===== src/rtl/uart_pkg.sv =====
// uart_pkg: shared FSM state types, frame constants and TX frame builder for the uart block.
// Exports: DATA_BITS, FRAME_BITS, tx_state_t, rx_state_t, tx_frame().
// Macro UART_PARITY_EN adds an even-parity bit between D7 and the stop bit.
package uart_pkg;
  localparam int DATA_BITS = 8;
`ifdef UART_PARITY_EN
  localparam int FRAME_BITS = DATA_BITS + 3;
`else
  localparam int FRAME_BITS = DATA_BITS + 2;
`endif
  typedef enum logic [2:0] {TX_IDLE, TX_START, TX_DATA, TX_PARITY, TX_STOP} tx_state_t;
  typedef enum logic [2:0] {RX_IDLE, RX_START, RX_DATA, RX_PARITY, RX_STOP, RX_BREAK} rx_state_t;
  // Whole frame as it leaves the pin, bit 0 first: start, data LSB first, [parity], stop.
  function automatic logic [FRAME_BITS-1:0] tx_frame(input logic [DATA_BITS-1:0] d);
`ifdef UART_PARITY_EN
    return {1'b1, ^d, d, 1'b0};
`else
    return {1'b1, d, 1'b0};
`endif
  endfunction
endpackage


===== src/rtl/uart_rx.sv =====
// uart_rx: receive FSM with mid-bit sampling, LSB-first shift register and one-cycle valid strobe.
// Ports: clk, rst (sync active-high), rx_in (serial, idle 1), data (last good byte), valid (update pulse).
// Macro UART_PARITY_EN: expects an even-parity bit; a mismatch suppresses valid without entering BREAK.
module uart_rx import uart_pkg::*; #(
  parameter int CLKS_PER_BIT = 2
) (
  input  logic                 clk,
  input  logic                 rst,
  input  logic                 rx_in,
  output logic [DATA_BITS-1:0] data,
  output logic                 valid
);
  localparam int CW = $clog2(CLKS_PER_BIT);
  localparam logic [CW-1:0] LAST = CW'(CLKS_PER_BIT - 1);
  localparam logic [CW-1:0] HALF = CW'(CLKS_PER_BIT / 2 - 1);
  rx_state_t state;
  logic [CW-1:0] cnt;
  logic [2:0] idx;
  logic [DATA_BITS-1:0] sh;
`ifdef UART_PARITY_EN
  logic perr;
`endif
  always_ff @(posedge clk) begin
    if (rst) begin
      state <= RX_IDLE;
      cnt   <= '0;
      idx   <= '0;
      sh    <= '0;
      data  <= '0;
      valid <= 1'b0;
`ifdef UART_PARITY_EN
      perr  <= 1'b0;
`endif
    end else begin
      valid <= 1'b0;
      case (state)
        RX_IDLE: if (!rx_in) begin
          state <= RX_START;
          cnt   <= '0;
        end
        // A start bit that has gone high again by mid-bit is treated as a glitch.
        RX_START: if (cnt == HALF) begin
          cnt   <= '0;
          idx   <= '0;
          state <= rx_in ? RX_IDLE : RX_DATA;
        end else cnt <= cnt + 1'b1;
        RX_DATA: if (cnt == LAST) begin
          cnt <= '0;
          sh  <= {rx_in, sh[DATA_BITS-1:1]};
          idx <= idx + 1'b1;
`ifdef UART_PARITY_EN
          if (idx == 3'(DATA_BITS - 1)) state <= RX_PARITY;
`else
          if (idx == 3'(DATA_BITS - 1)) state <= RX_STOP;
`endif
        end else cnt <= cnt + 1'b1;
`ifdef UART_PARITY_EN
        RX_PARITY: if (cnt == LAST) begin
          cnt   <= '0;
          perr  <= rx_in ^ (^sh);
          state <= RX_STOP;
        end else cnt <= cnt + 1'b1;
`endif
        RX_STOP: if (cnt == LAST) begin
          cnt   <= '0;
          state <= rx_in ? RX_IDLE : RX_BREAK;
`ifdef UART_PARITY_EN
          if (rx_in && !perr) begin
`else
          if (rx_in) begin
`endif
            data  <= sh;
            valid <= 1'b1;
          end
        end else cnt <= cnt + 1'b1;
        RX_BREAK: if (rx_in) state <= RX_IDLE;
        default: state <= RX_IDLE;
      endcase
    end
  end
endmodule


===== src/rtl/uart.sv =====
// uart: full-duplex 8N1 UART, inline transmitter plus uart_rx receiver on one clock.
// Ports: clk, tx_rx_enable (sync active-high reset), tx_rx_start (level TX request), tx_data,
//        tx_out (idle 1), rx_in (idle 1), rx_received_data, valid (one-cycle), busy (TX frame active).
// Macro UART_PARITY_EN: inserts/checks an even-parity bit, making frames 11 bits long.
module uart import uart_pkg::*; #(
  parameter int CLKS_PER_BIT = 2
) (
  input  logic                 clk,
  input  logic                 tx_rx_enable,
  input  logic                 tx_rx_start,
  input  logic [DATA_BITS-1:0] tx_data,
  output logic                 tx_out,
  input  logic                 rx_in,
  output logic [DATA_BITS-1:0] rx_received_data,
  output logic                 valid,
  output logic                 busy
);
  localparam int CW = $clog2(CLKS_PER_BIT);
  localparam logic [CW-1:0] LAST = CW'(CLKS_PER_BIT - 1);
  localparam logic [3:0] FINAL = 4'(FRAME_BITS - 1);
  tx_state_t state;
  logic [CW-1:0] cnt;
  logic [3:0] idx;
  logic [FRAME_BITS-1:0] sh;
  // The whole frame is latched at acceptance and shifted out; idx is the bit now on the pin.
  always_ff @(posedge clk) begin
    if (tx_rx_enable) begin
      state  <= TX_IDLE;
      tx_out <= 1'b1;
      busy   <= 1'b0;
      cnt    <= '0;
      idx    <= '0;
      sh     <= '1;
    end else if (state == TX_IDLE) begin
      if (tx_rx_start) begin
        sh     <= tx_frame(tx_data);
        tx_out <= 1'b0;
        busy   <= 1'b1;
        cnt    <= '0;
        idx    <= '0;
        state  <= TX_START;
      end
    end else if (cnt == LAST) begin
      cnt <= '0;
      if (idx == FINAL) begin
        state  <= TX_IDLE;
        tx_out <= 1'b1;
        busy   <= 1'b0;
      end else begin
        idx    <= idx + 1'b1;
        sh     <= sh >> 1;
        tx_out <= sh[1];
        state  <= (idx + 1'b1 <= 4'(DATA_BITS)) ? TX_DATA :
                  (idx + 1'b1 == FINAL) ? TX_STOP : TX_PARITY;
      end
    end else cnt <= cnt + 1'b1;
  end
  uart_rx #(.CLKS_PER_BIT(CLKS_PER_BIT)) u_rx (
    .clk   (clk),
    .rst   (tx_rx_enable),
    .rx_in (rx_in),
    .data  (rx_received_data),
    .valid (valid)
  );
endmodule


===== config.mk =====
export PLATFORM = asap7
export DESIGN_NAME = uart
export DESIGN_NICKNAME = d
export VERILOG_FILES = /design/src/rtl/uart_pkg.sv /design/src/rtl/uart_rx.sv /design/src/rtl/uart.sv
export SDC_FILE = /design/constraint.sdc
export NUM_CORES = 1
export LEC_CHECK = 0
export BUFFER_PORTS_ARGS = -buffer_cell BUFx4_ASAP7_75t_R
export CAP_MARGIN = 20
export CORE_MARGIN = 1.2
export CORE_UTILIZATION = 39
export CORNER = WC
export DETAILED_ROUTE_END_ITERATION = 6
export PLACE_DENSITY = 0.6
export SETUP_SLACK_MARGIN = 10.0
export SLEW_MARGIN = 40
export SYNTH_ARGS = -nofsm -noshare
export SYNTH_HDL_FRONTEND = slang
export SYNTH_HIERARCHICAL = 1
export SYNTH_MINIMUM_KEEP_SIZE = 0
export SYNTH_SLANG_ARGS = --single-unit

===== constraint.sdc =====
# times in ps, capacitances in fF
create_clock -name clk -period 425 [get_ports clk]
set_input_delay 21.25 -clock clk [delete_from_list [all_inputs] [get_ports clk]]
set_output_delay 21.25 -clock clk [all_outputs]
set_load 0.5 [all_outputs]

# Word level (Yosys, flattened, before mapping)
# Cells that the tools add are included.
[classes]
bitwise = 2
n_addsub = 4
n_mux = 41
eq_ne = 15
order_cmp = 1
n_reduce_logical = 16
[op_table]
columns = ["cell", "count"]
rows = [
  ["$mux W3", 15],
  ["$mux W10", 4],
  ["$mux W4", 4],
  ["$pmux W3 S5", 1],
  ["$mux W1", 14],
  ["$reduce_and A3 Y1", 4],
  ["$ne A2 B2 Y1 const B", 5],
  ["$eq A3 B3 Y1 const B", 3],
  ["$eq A4 B4 Y1 const B", 2],
  ["$logic_not A3 Y1", 2],
  ["$ne A2 B1 Y1 const B", 3],
  ["$pmux W3 S2", 1],
  ["$reduce_and A2 Y1", 3],
  ["$reduce_and A6 Y1", 1],
  ["$reduce_bool A2 Y1", 3],
  ["$add A4 B1 Y4 const B", 1],
  ["$le A4 B4 Y1 const B", 1],
  ["$add A3 B1 Y3 const B", 1],
  ["$eq A3 B1 Y1 const B", 1],
  ["$eq A3 B2 Y1 const B", 1],
  ["$pmux W1 S3", 1],
  ["$reduce_bool A3 Y1", 1],
  ["$reduce_or A3 Y1", 1],
  ["$add A1 B1 Y1 const B", 2],
  ["3 further kinds", 4],
]
[totals]
input_bits = 12
out_inout_bits = 11
elab_cells = 91
register_bits = 44

# Logic depth before layout (Yosys ltp)
# Gate-level depths: netlist of the first run.
[logic_depth]
depth_word = 7
depth_mapped = 7
depth_no_buf = 5

# Cells and area by module
# The synthesis of the first run kept the hierarchy.
[modules_own_cells]
columns = ["mod", "cells_per_inst", "instances", "seq_area_each_um2", "area_per_inst_um2"]
rows = [
  ["uart_rx", 153, 1, 6.998, 19.581],
  ["uart", 120, 1, 5.540, 16.271],
]

# Worst setup path before layout of the first run
# No wires, ideal clock.
[synth_path]
kind = "reg-to-reg"
startpoint = "register u_rx.state[0]"
endpoint = "register u_rx.data[5]"
setup_ps = 26.8
path_stages_with_launch = 8
n_path_buf = 3
period_less_slack_ps = 370.0
arrival_ps = 343.1
setup_slack_ps = 55.0
path_cell_list = "DFFHQNx1 INVx2 OR5x1 BUFx6f BUFx12f NAND2x1 OA211x2 BUFx6f"
[synth_between]
elab_chain_len = 2
[synth_lines]
columns = ["element", "line_no", "text"]
rows = [
  ["start, declared", "uart_rx.sv:16", "rx_state_t state;"],
  ["start signal, assigned", "uart_rx.sv:45", "state <= rx_in ? RX_IDLE : RX_DATA;"],
  ["start signal, assigned", "uart_rx.sv:66", "state <= rx_in ? RX_IDLE : RX_BREAK;"],
  ["$eq A3 B3 Y1", "uart_rx.sv:36", "case (state)"],
  ["$reduce_and A3 Y1 (no line)", "-", ""],
  ["end signal, assigned", "uart_rx.sv:72", "data <= sh;"],
  ["end, declared", "uart_rx.sv:10", "output logic [DATA_BITS-1:0] data,"],
]
# Every way passes these cells.
# A chain may end at the register's enable or synchronous reset.

# Worst setup path after layout of the first run
[layout_path]
startpoint = "register u_rx.state[2]"
endpoint = "register u_rx.sh[3]"
[layout_between]
elab_chain_len = 2
[layout_lines]
columns = ["element", "line_no", "text"]
rows = [
  ["$eq A3 B2 Y1", "uart_rx.sv:36", ""],
  ["$reduce_and A2 Y1 (no line)", "-", ""],
  ["end signal, assigned", "uart_rx.sv:49", "sh <= {rx_in, sh[DATA_BITS-1:1]};"],
  ["end, declared", "uart_rx.sv:19", "logic [DATA_BITS-1:0] sh;"],
]
# Every way passes these cells.

==> results of run 1 <==
-- routing by layer --
layer	GRT usage, %	routed length [µm]
M2	11.2	246
M3	8.30	245
M6	0	0
M7	0	0
M5	1.64	18
M4	1.59	31
-- power by group through the flow --
stage | registers (mW) | logic [mW] | clock network (mW)
after floorplan | 0.116 | 0.0738 | 0
after CTS | 0.115 | 0.0743 | 0.0486
after global placement | 0.119 | 0.0723 | 0
final | 0.115 | 0.0749 | 0.0476
after global routing | 0.116 | 0.0793 | 0.0514
after detailed placement | 0.119 | 0.0720 | 0
-- sequential cells by signal (all words and copies together), names as in the netlist, 3 cells and up --
| signal | cells |
|---|---|
| u_rx/state | 3 |
| u_rx/sh | 8 |
| state | 3 |
| sh | 9 |
| idx | 4 |
| u_rx/idx | 3 |
| u_rx/data | 8 |
-- stage by stage --
stage,util [%],setup WS [ps],instances,cell area (µm²),hold slack (ps)
finish,44.1,39.0,368,38.5,4.34
global route,44.1,21.4,368,38.5,0.0173
CTS,43.6,40.2,362,38.0,0.136
detailed placement,41.4,45.9,337,36.1,75.1
global placement,41.4,45.6,337,36.1,74.4
floorplan,-,55.0,273,35.9,14.3
-- worst max-delay path: cells and delay by family (launching register included) --
kind,cells,cell delay [ps]
flops,1,135
simple gates,2,157
compound gates,1,71
-- layout by cell type, fill, tap and decap left out, types with 8 or more instances in the layout --
cell / count
AND3x1: 14
AO21x1: 10
AOI221x1: 8
BUFx2: 34
BUFx4: 22
DFFHQNx1: 43
INVx1: 34
NAND2x1: 21
NOR2x1: 17
OA211x2: 20
OAI21x1: 9
OR3x1: 14
-- final cells by class --
| class | count | area [µm²] |
|---|---|---|
| clock buffers | 5 | 0.365 |
| flip-flops and latches | 43 | 12.5 |
| clock inverters | 3 | 0.292 |
| fillers | 479 | 48.7 |
| multi-input cells | 159 | 17.1 |
| well taps | 68 | 1.98 |
| repair buffers | 54 | 4.62 |
| inverters | 36 | 1.60 |
-- worst min path at each step --
stage | from | end | slack, ps | depth (start not counted)
2_1_floorplan | tx_rx_enable | u_rx/idx[0] | 14 | 1
3_3_place_gp | tx_rx_enable | busy | 74 | 2
3_5_place_dp | tx_rx_enable | idx[1] | 75 | 2
4_1_cts | tx_data[4] | sh[5] | 0.1 | 4
5_1_grt | tx_data[2] | sh[3] | 0.02 | 4
6_report | tx_data[2] | sh[3] | 4 | 4
-- kinds of logic (layout without fill, tap and decap cells) --
group                    count (synthesis)  in the layout  synth area share (%)
AO/OA/AOI/OAI                           67             67                  23.2
XOR/XNOR                                 2              2                 0.895
adder cells (fa/ha/maj)                  1              1                 0.366
buffers and inverters                   71             98                  17.3
flip-flops                              43             43                  35.0
AND/OR/NAND/NOR                         89             89                  23.2
==> results.yml, run 1 <==
pwr:
  p_per_area_mw_per_mm2: 6170
  vdd_drop_max_mv: 1.61
  seqPwrFrac_pct: 48.4
  p_comb_share_pct: 31.5
  p_int_uw: 157
  p_leak_nw: 498
  total_power_uw: 238
  p_sw_share_pct: 33.5
  netSwitchingPower_uw: 79.7
  power_frac_clock_pct: 20.0
cts:
  cts_buffers: 5
  ctsHtreeMaxLevel: 2
  cts_resized: 0
  clk_path_buf_depth: 2
  cts.sinks: 43
  cts_tree: "built"
  hold_buffers: 17
  clk_latency_ps: 85
  cts_setup_buffers: 0
  cts-root-buf: "BUFx2"
  path_clk_slew_ps: 69
detailed_routing:
  vias: 2268
  drtPass1Iterations: 4
  drc: 0
  wl_per_cell_um: 1.47
  wl_um: 541
  postRouteAntennaNets: 0
  via_per_inst: 6.16
  initialDrtViolationCount: 69
die:
  die_x_um: 12.0
  core_area_um2: 87.2
  dieArea_um2: 144
  num_rows: 34
  fp.dieH_um: 12.0
  initial_core_util_pct: 41.1
  pin_count: 23
job:
  maxCapViolCount: 0
place:
  port_buffers: 22
  place_congestion: 0.532
  dp_hpwl_um: 374
logic_synthesis:
  avgSynthCellArea_um2: 0.131
  async_flop_share_pct: 0
  ys_types: 38
  syn_area_um2: 35.9
  synth_cells: 273
  synth_seq_cells: 43
  yosys_warnings: 33
  synth_seq_area_share_pct: 35.0
  netlist.area_leader.share_pct: 35.0
  ys.flop_type: "DFFHQNx1"
  synth_common_cells: "DFFHQNx1, INVx1, NAND2x1, OA211x2, BUFx6f"
  syn-num-nets: 285
  yosysMostFrequentCell: "DFFHQNx1"
  yosysTopAreaCell: "DFFHQNx1"
  ys_top_cells_by_area: "DFFHQNx1, BUFx6f, OA211x2"
critical_path:
  reg2reg_slack_ps: 39
  crit_start: "u_rx/state[2]"
  cp.arrival_ps: 452
  crit_slowest_cell: "DFFHQNx1"
  critPathKind: "reg2reg"
  worst_setup_path_end_kind: "flop"
  crit_required_ps: 491
  max_stage_delay_ps: 135
  crit_path_start_kind: "flop"
  crit_fanout: 13
  r2r_start: "u_rx/state[2]"
  endpoint: "u_rx/sh[3]"
  cp_cell_sequence: "NAND2x1 > OR3x1 > OA211x2"
  rr_worst_depth: 3
  timing.rr.end: "u_rx/sh[3]"
global_routing:
  grt_usage_pct: 4.65
  grt_pass1_vias: 2110
  grt_max_degree: 22
  grt_pass1_wl_um: 918
  grt_overflow_total: 0
finish:
  nets: 311
  area_growth_pct: 7.40
  insertedDiodeCount: 0
  drive_above_1_share_pct: 38.0
timing:
  fin_tns_setup_ps: 0
  fmax_mhz: 2590
  tightest_slew_ps: 178
  min_period_ps: 386
  maxSlewViolCount: 0
  setup_viol: 0
  hold_violations: 0
  slew_headroom_pct: 44.5
  skew_ps: 9.99
  grt_setup_unrepaired: "false"
  fin_crit_sh_pct: 90.8
run_status:
  outcome: "complete, no violations"
hold_path:
  hold_path.class: "in2reg"
Power figures use the tool's default switching activity.
==> inputs of run 2 (changes only) <==
- ABC_AREA: unset -> 1
==> results.yml, run 2 <==
detailed_routing:
  drtPass1Iterations: 3
  vias: 2318
  postRouteAntennaNets: 0
  initialDrtViolationCount: 49
  wl_per_cell_um: 1.41
  via_per_inst: 5.81
  wl_um: 561
  drc: 0
critical_path:
  crit_family: "simple AND/OR/NAND/NOR gates"
  crit_required_ps: 488
  max_stage_delay_ps: 134
  cp.arrival_ps: 464
  reg2reg_slack_ps: 24
  crit_fanout: 10
  crit_slowest_cell: "DFFHQNx1"
  worst_setup_path_end_kind: "flop"
  critPathKind: "reg2reg"
  crit_path_start_kind: "flop"
  cp_cell_sequence: "INVx4 > NAND3x2 > NOR2x2 > INVx8 > NAND2x2 > AO21x1 > NOR2x1"
  worstPathBufferInverterCount: 2
die:
  pin_count: 23
  fp.dieH_um: 12.2
  dieArea_um2: 148
  die_x_um: 12.2
  num_rows: 35
  initial_core_util_pct: 40.5
  core_area_um2: 91.9
place:
  place_congestion: 0.509
  dp_hpwl_um: 422
  port_buffers: 22
pwr:
  vdd_drop_max_mv: 1.99
  p_sw_share_pct: 37.9
  p_per_area_mw_per_mm2: 6470
  p_leak_nw: 501
  seqPwrFrac_pct: 43.6
  netSwitchingPower_uw: 102
  power_frac_clock_pct: 19.4
  p_comb_share_pct: 37.0
  p_int_uw: 167
  total_power_uw: 270
timing:
  fmax_mhz: 2490
  tightest_slew_ps: 157
  fin_crit_sh_pct: 94.4
  fin_tns_setup_ps: 0
  hold_violations: 0
  maxSlewViolCount: 0
  slew_headroom_pct: 50.8
  setup_viol: 0
  min_period_ps: 401
  grt_setup_unrepaired: "false"
  skew_ps: 8.23
finish:
  top_regs: "sh: 9 flops, u_rx/data: 8 flops, u_rx/sh: 8 flops"
  area_growth_pct: 12.4
  nets: 340
  largest_reg_flops: 9
  final_common_cell: "INVx1"
  insertedDiodeCount: 0
  regMostFlops: "sh"
  layout_common_cells: "INVx1, DFFHQNx1, OAI21x1"
  drive_above_1_share_pct: 27.7
logic_synthesis:
  synth_seq_cells: 43
  yosys_warnings: 33
  netlist.area_leader.share_pct: 33.7
  async_flop_share_pct: 0
  synth_seq_area_share_pct: 33.7
  ys_top_cells_by_area: "DFFHQNx1, OAI21x1, AOI21x1"
  avgSynthCellArea_um2: 0.126
  syn_area_um2: 37.2
  synth_cells: 294
  ys_types: 28
  yosysMostFrequentCell: "INVx1"
  syn-num-nets: 306
  synth_common_cells: "INVx1, DFFHQNx1, OAI21x1, AOI21x1, NAND2x1"
  ys.flop_type: "DFFHQNx1"
  yosysTopAreaCell: "DFFHQNx1"
cts:
  ctsHtreeMaxLevel: 2
  cts_buffers: 5
  cts_tree: "built"
  cts_setup_buffers: 0
  hold_buffers: 9
  clk_latency_ps: 84
  clk_path_buf_depth: 2
  cts_resized: 0
  path_clk_slew_ps: 67
  cts-root-buf: "BUFx2"
  cts.sinks: 43
job:
  maxCapViolCount: 0
global_routing:
  grt_usage_pct: 4.96
  grt_pass1_wl_um: 990
  grt_overflow_total: 0
  grt_pass1_vias: 2311
  grt_max_degree: 30
hold_path:
  hold_path.class: "in2reg"
run_status:
  outcome: "complete, no violations"
[run 2: cell types whose count changed after synthesis, sizes merged, moves of 6 or more]
cell	delta
AOI21	+34
OAI21	+33
BUF	-20
OA211	-19
INV	+17
OR3	-14
AND3	-9
AOI221	-8
NAND3	+7
AND4	-6
OA21	+6
[run 2: logic make-up (layout without fill, tap and decap cells)]
kind of cell	count (synthesis)	count (layout)	share of synthesized area [%]
flops	43	43	33.7
simple gates	70	70	20.0
xor+xnor	1	1	0.431
compound gates	112	112	33.7
buf+inv	68	103	12.1
[run 2: through the flow]
stage	setup slack, ps	hold WS, ps	utilization (%)	instance area [µm²]	instances
after floorplan	61.3	55.1	-	37.2	294
after global placement	39.7	83.6	44.0	40.4	382
after detailed placement	35.1	83.4	44.0	40.4	382
after CTS	26.0	12.6	45.5	41.8	399
after global routing	10.0	11.2	45.5	41.8	399
final	23.8	13.2	45.5	41.8	399
[run 2: final timing paths]
| path | cells past startpoint | end | start |
|---|---|---|---|
| setup / recovery | 7 | u_rx/idx[2] | u_rx/state[1] |
| hold / removal | 4 | u_rx/cnt | rx_in |
| setup reg to reg | 7 | u_rx/idx[2] | u_rx/state[1] |
| hold reg to reg | 1 | u_rx/sh[0] | u_rx/sh[0] |
[run 2: cell type report]
cell class / count / area (µm²)
flip-flops and latches: 43 / 12.5
well taps: 70 / 2.04
multi-input cells: 183 / 20.1
fillers: 498 / 50.1
clock buffers: 6 / 0.569
clock inverters: 2 / 0.175
repair buffers: 42 / 3.72
inverters: 53 / 2.62
[run 2: tightest hold or removal path: stages]
cell and delay [ps]:
BUFx4 40, AND3x1 32, OAI21x1 20, AOI21x1 14
[run 2: power by group through the flow]
stage	combinational, mW	clock (mW)	sequential, mW
after floorplan	0.0994	0	0.117
after global placement	0.0994	0	0.122
after detailed placement	0.0996	0	0.122
after CTS	0.101	0.0535	0.118
after global routing	0.106	0.0561	0.119
final	0.100	0.0524	0.118
[run 2: per-layer routing]
| layer | part of all wire, % | global-route usage (%) | wire length, µm | vias to the layer above |
|---|---|---|---|---|
| M6 | 0 | 0 | 0 | 0 |
| M7 | 0 | 0 | 0 | - |
| M1 | - | - | - | 1008 |
| M3 | 45 | 9.21 | 254 | 62 |
| M4 | 3.6 | 1.04 | 20 | 15 |
| M5 | 3.6 | 1.71 | 20 | 0 |
| M2 | 47 | 12.2 | 265 | 1233 |
==> inputs of run 3 (changes only) <==
- CORE_ASPECT_RATIO: unset -> 1.25
- CTS_BUF_LIST: unset -> BUFx4_ASAP7_75t_R BUFx8_ASAP7_75t_R
==> results.yml, run 3 (synthesis results as in run 2) <==
global_routing:
  grt_usage_pct: 5.02
  grt_max_degree: 29
  grt_overflow_total: 0
  grt_pass1_wl_um: 996
  grt_pass1_vias: 2296
die:
  fp.dieH_um: 13.3
  num_rows: 39
  die_x_um: 11.1
  pin_count: 23
  dieArea_um2: 148
  core_area_um2: 91.0
  initial_core_util_pct: 40.9
finish:
  area_growth_pct: 11.8
  final_common_cell: "INVx1"
  top_regs: "sh: 9 flops, u_rx/data: 8 flops, u_rx/sh: 8 flops"
  multi_input_area_um2: 20.1
  nets: 332
  insertedDiodeCount: 0
  layout_common_cells: "INVx1, OAI21x1, DFFHQNx1"
  largest_reg_flops: 9
  regMostFlops: "sh"
  instances_no_fill: 399
  num-fill-cells: 497
  drive_above_1_share_pct: 26.2
  seqCellArea_um2: 12.6
critical_path:
  critPathKind: "reg2reg"
  worst_setup_path_end_kind: "flop"
  crit_fanout: 10
  cp_cell_sequence: "NAND3x2 > NOR2x2 > INVx8 > NAND2x2 > OR2x2 > AOI21x1"
  max_stage_delay_ps: 123
  crit_start: "u_rx/state[0]"
  endpoint: "u_rx/idx[1]"
  cp.arrival_ps: 445
  reg2reg_slack_ps: 39
  crit_slowest_cell: "DFFHQNx1"
  cp.depth: 6
  crit_path_start_kind: "flop"
  rr_worst_depth: 6
  r2r_start: "u_rx/state[0]"
  crit_required_ps: 484
  timing.rr.end: "u_rx/idx[1]"
  worstPathBufferInverterCount: 1
  crit_family: "simple AND/OR/NAND/NOR gates"
pwr:
  p_leak_nw: 496
  vdd_drop_max_mv: 1.53
  total_power_uw: 270
  p_per_area_mw_per_mm2: 6490
place:
  place_congestion: 0.542
  dp_hpwl_um: 426
  dp_cells: 390
  pre_cts_ws_ps: 33.8
  port_buffers: 22
cts:
  cts_tree: "built"
  cts_buffers: 5
  clk_path_buf_depth: 2
  ctsHtreeMaxLevel: 2
  clk_latency_ps: 83
  cts_setup_buffers: 0
  cts.sinks: 43
  path_clk_slew_ps: 40
  cts-root-buf: "BUFx4"
timing:
  setup_viol: 0
  slew_headroom_pct: 52.0
  grt_setup_unrepaired: "false"
  finalWorstSetupSlack_ps: 39.0
  maxSlewViolCount: 0
  min_period_ps: 386
  fin_tns_setup_ps: 0
  hold_ws_ps: 1.82
  fin_crit_sh_pct: 90.8
  hold_violations: 0
  fmax_mhz: 2590
  tightest_slew_ps: 154
  skew_ps: 5.28
detailed_routing:
  drc: 0
  wl_um: 558
  wl_per_cell_um: 1.40
  postRouteAntennaNets: 0
  drtPass1Iterations: 2
  via_per_inst: 5.75
  initialDrtViolationCount: 24
  vias: 2296
hold_path:
  hold_path.class: "in2reg"
job:
  maxCapViolCount: 0
run_status:
  outcome: "complete, no violations"
-- run 3: per-layer routing --
layer	wire length, µm	vias to the layer above	global-route usage [%]	part of all wire [%]
M1	-	992	-	-
M2	233	1242	10.6	42
M3	287	44	10.5	51
M4	24	18	1.71	4.3
M5	14	0	1.49	2.5
M6	0	0	0	0
M7	0	-	0	0
-- run 3: area by class of cell --
cell class	instances	area share, %
Timing Repair Buffer	34	7.75
Clock inverter	3	0.561
Inverter	53	6.32
Tap cell	78	5.47
Multi-Input combinational cell	183	48.5
Clock buffer	5	1.23
Sequential cell	43	30.2
-- run 3: worst min path at each step --
stage | end | cells after the start | start | slack (ps)
2_1_floorplan | sh[1] | 4 | tx_data[0] | 55
3_3_place_gp | u_rx/sh[0] | 1 | u_rx/sh[0] | 84
3_5_place_dp | u_rx/sh[0] | 1 | u_rx/sh[0] | 83
4_1_cts | sh[4] | 5 | tx_data[3] | 0.6
5_1_grt | sh[1] | 5 | tx_data[0] | 0.1
6_report | u_rx/cnt | 2 | tx_rx_enable | 2
-- run 3: stage by stage --
| step | util (%) | cell area (µm²) |
|---|---|---|
| after floorplan | - | 37.2 |
| after global placement | 44.8 | 40.7 |
| after detailed placement | 44.8 | 40.7 |
| after CTS | 45.6 | 41.5 |
| after global routing | 45.7 | 41.6 |
| final | 45.7 | 41.6 |
-- run 3: power breakdown --
group	switching, mW	internal [mW]	total [mW]
Clock	0.0325	0.0192	0.0517
Sequential	0.00749	0.107	0.115
Combinational	0.0620	0.0410	0.103
-- run 3: timing repair --
action	4_1_cts	5_1_grt
endpoints found under the setup margin	0	1
gates resized for setup	0	1
hold buffers	0	1
hold endpoints to repair	0	1
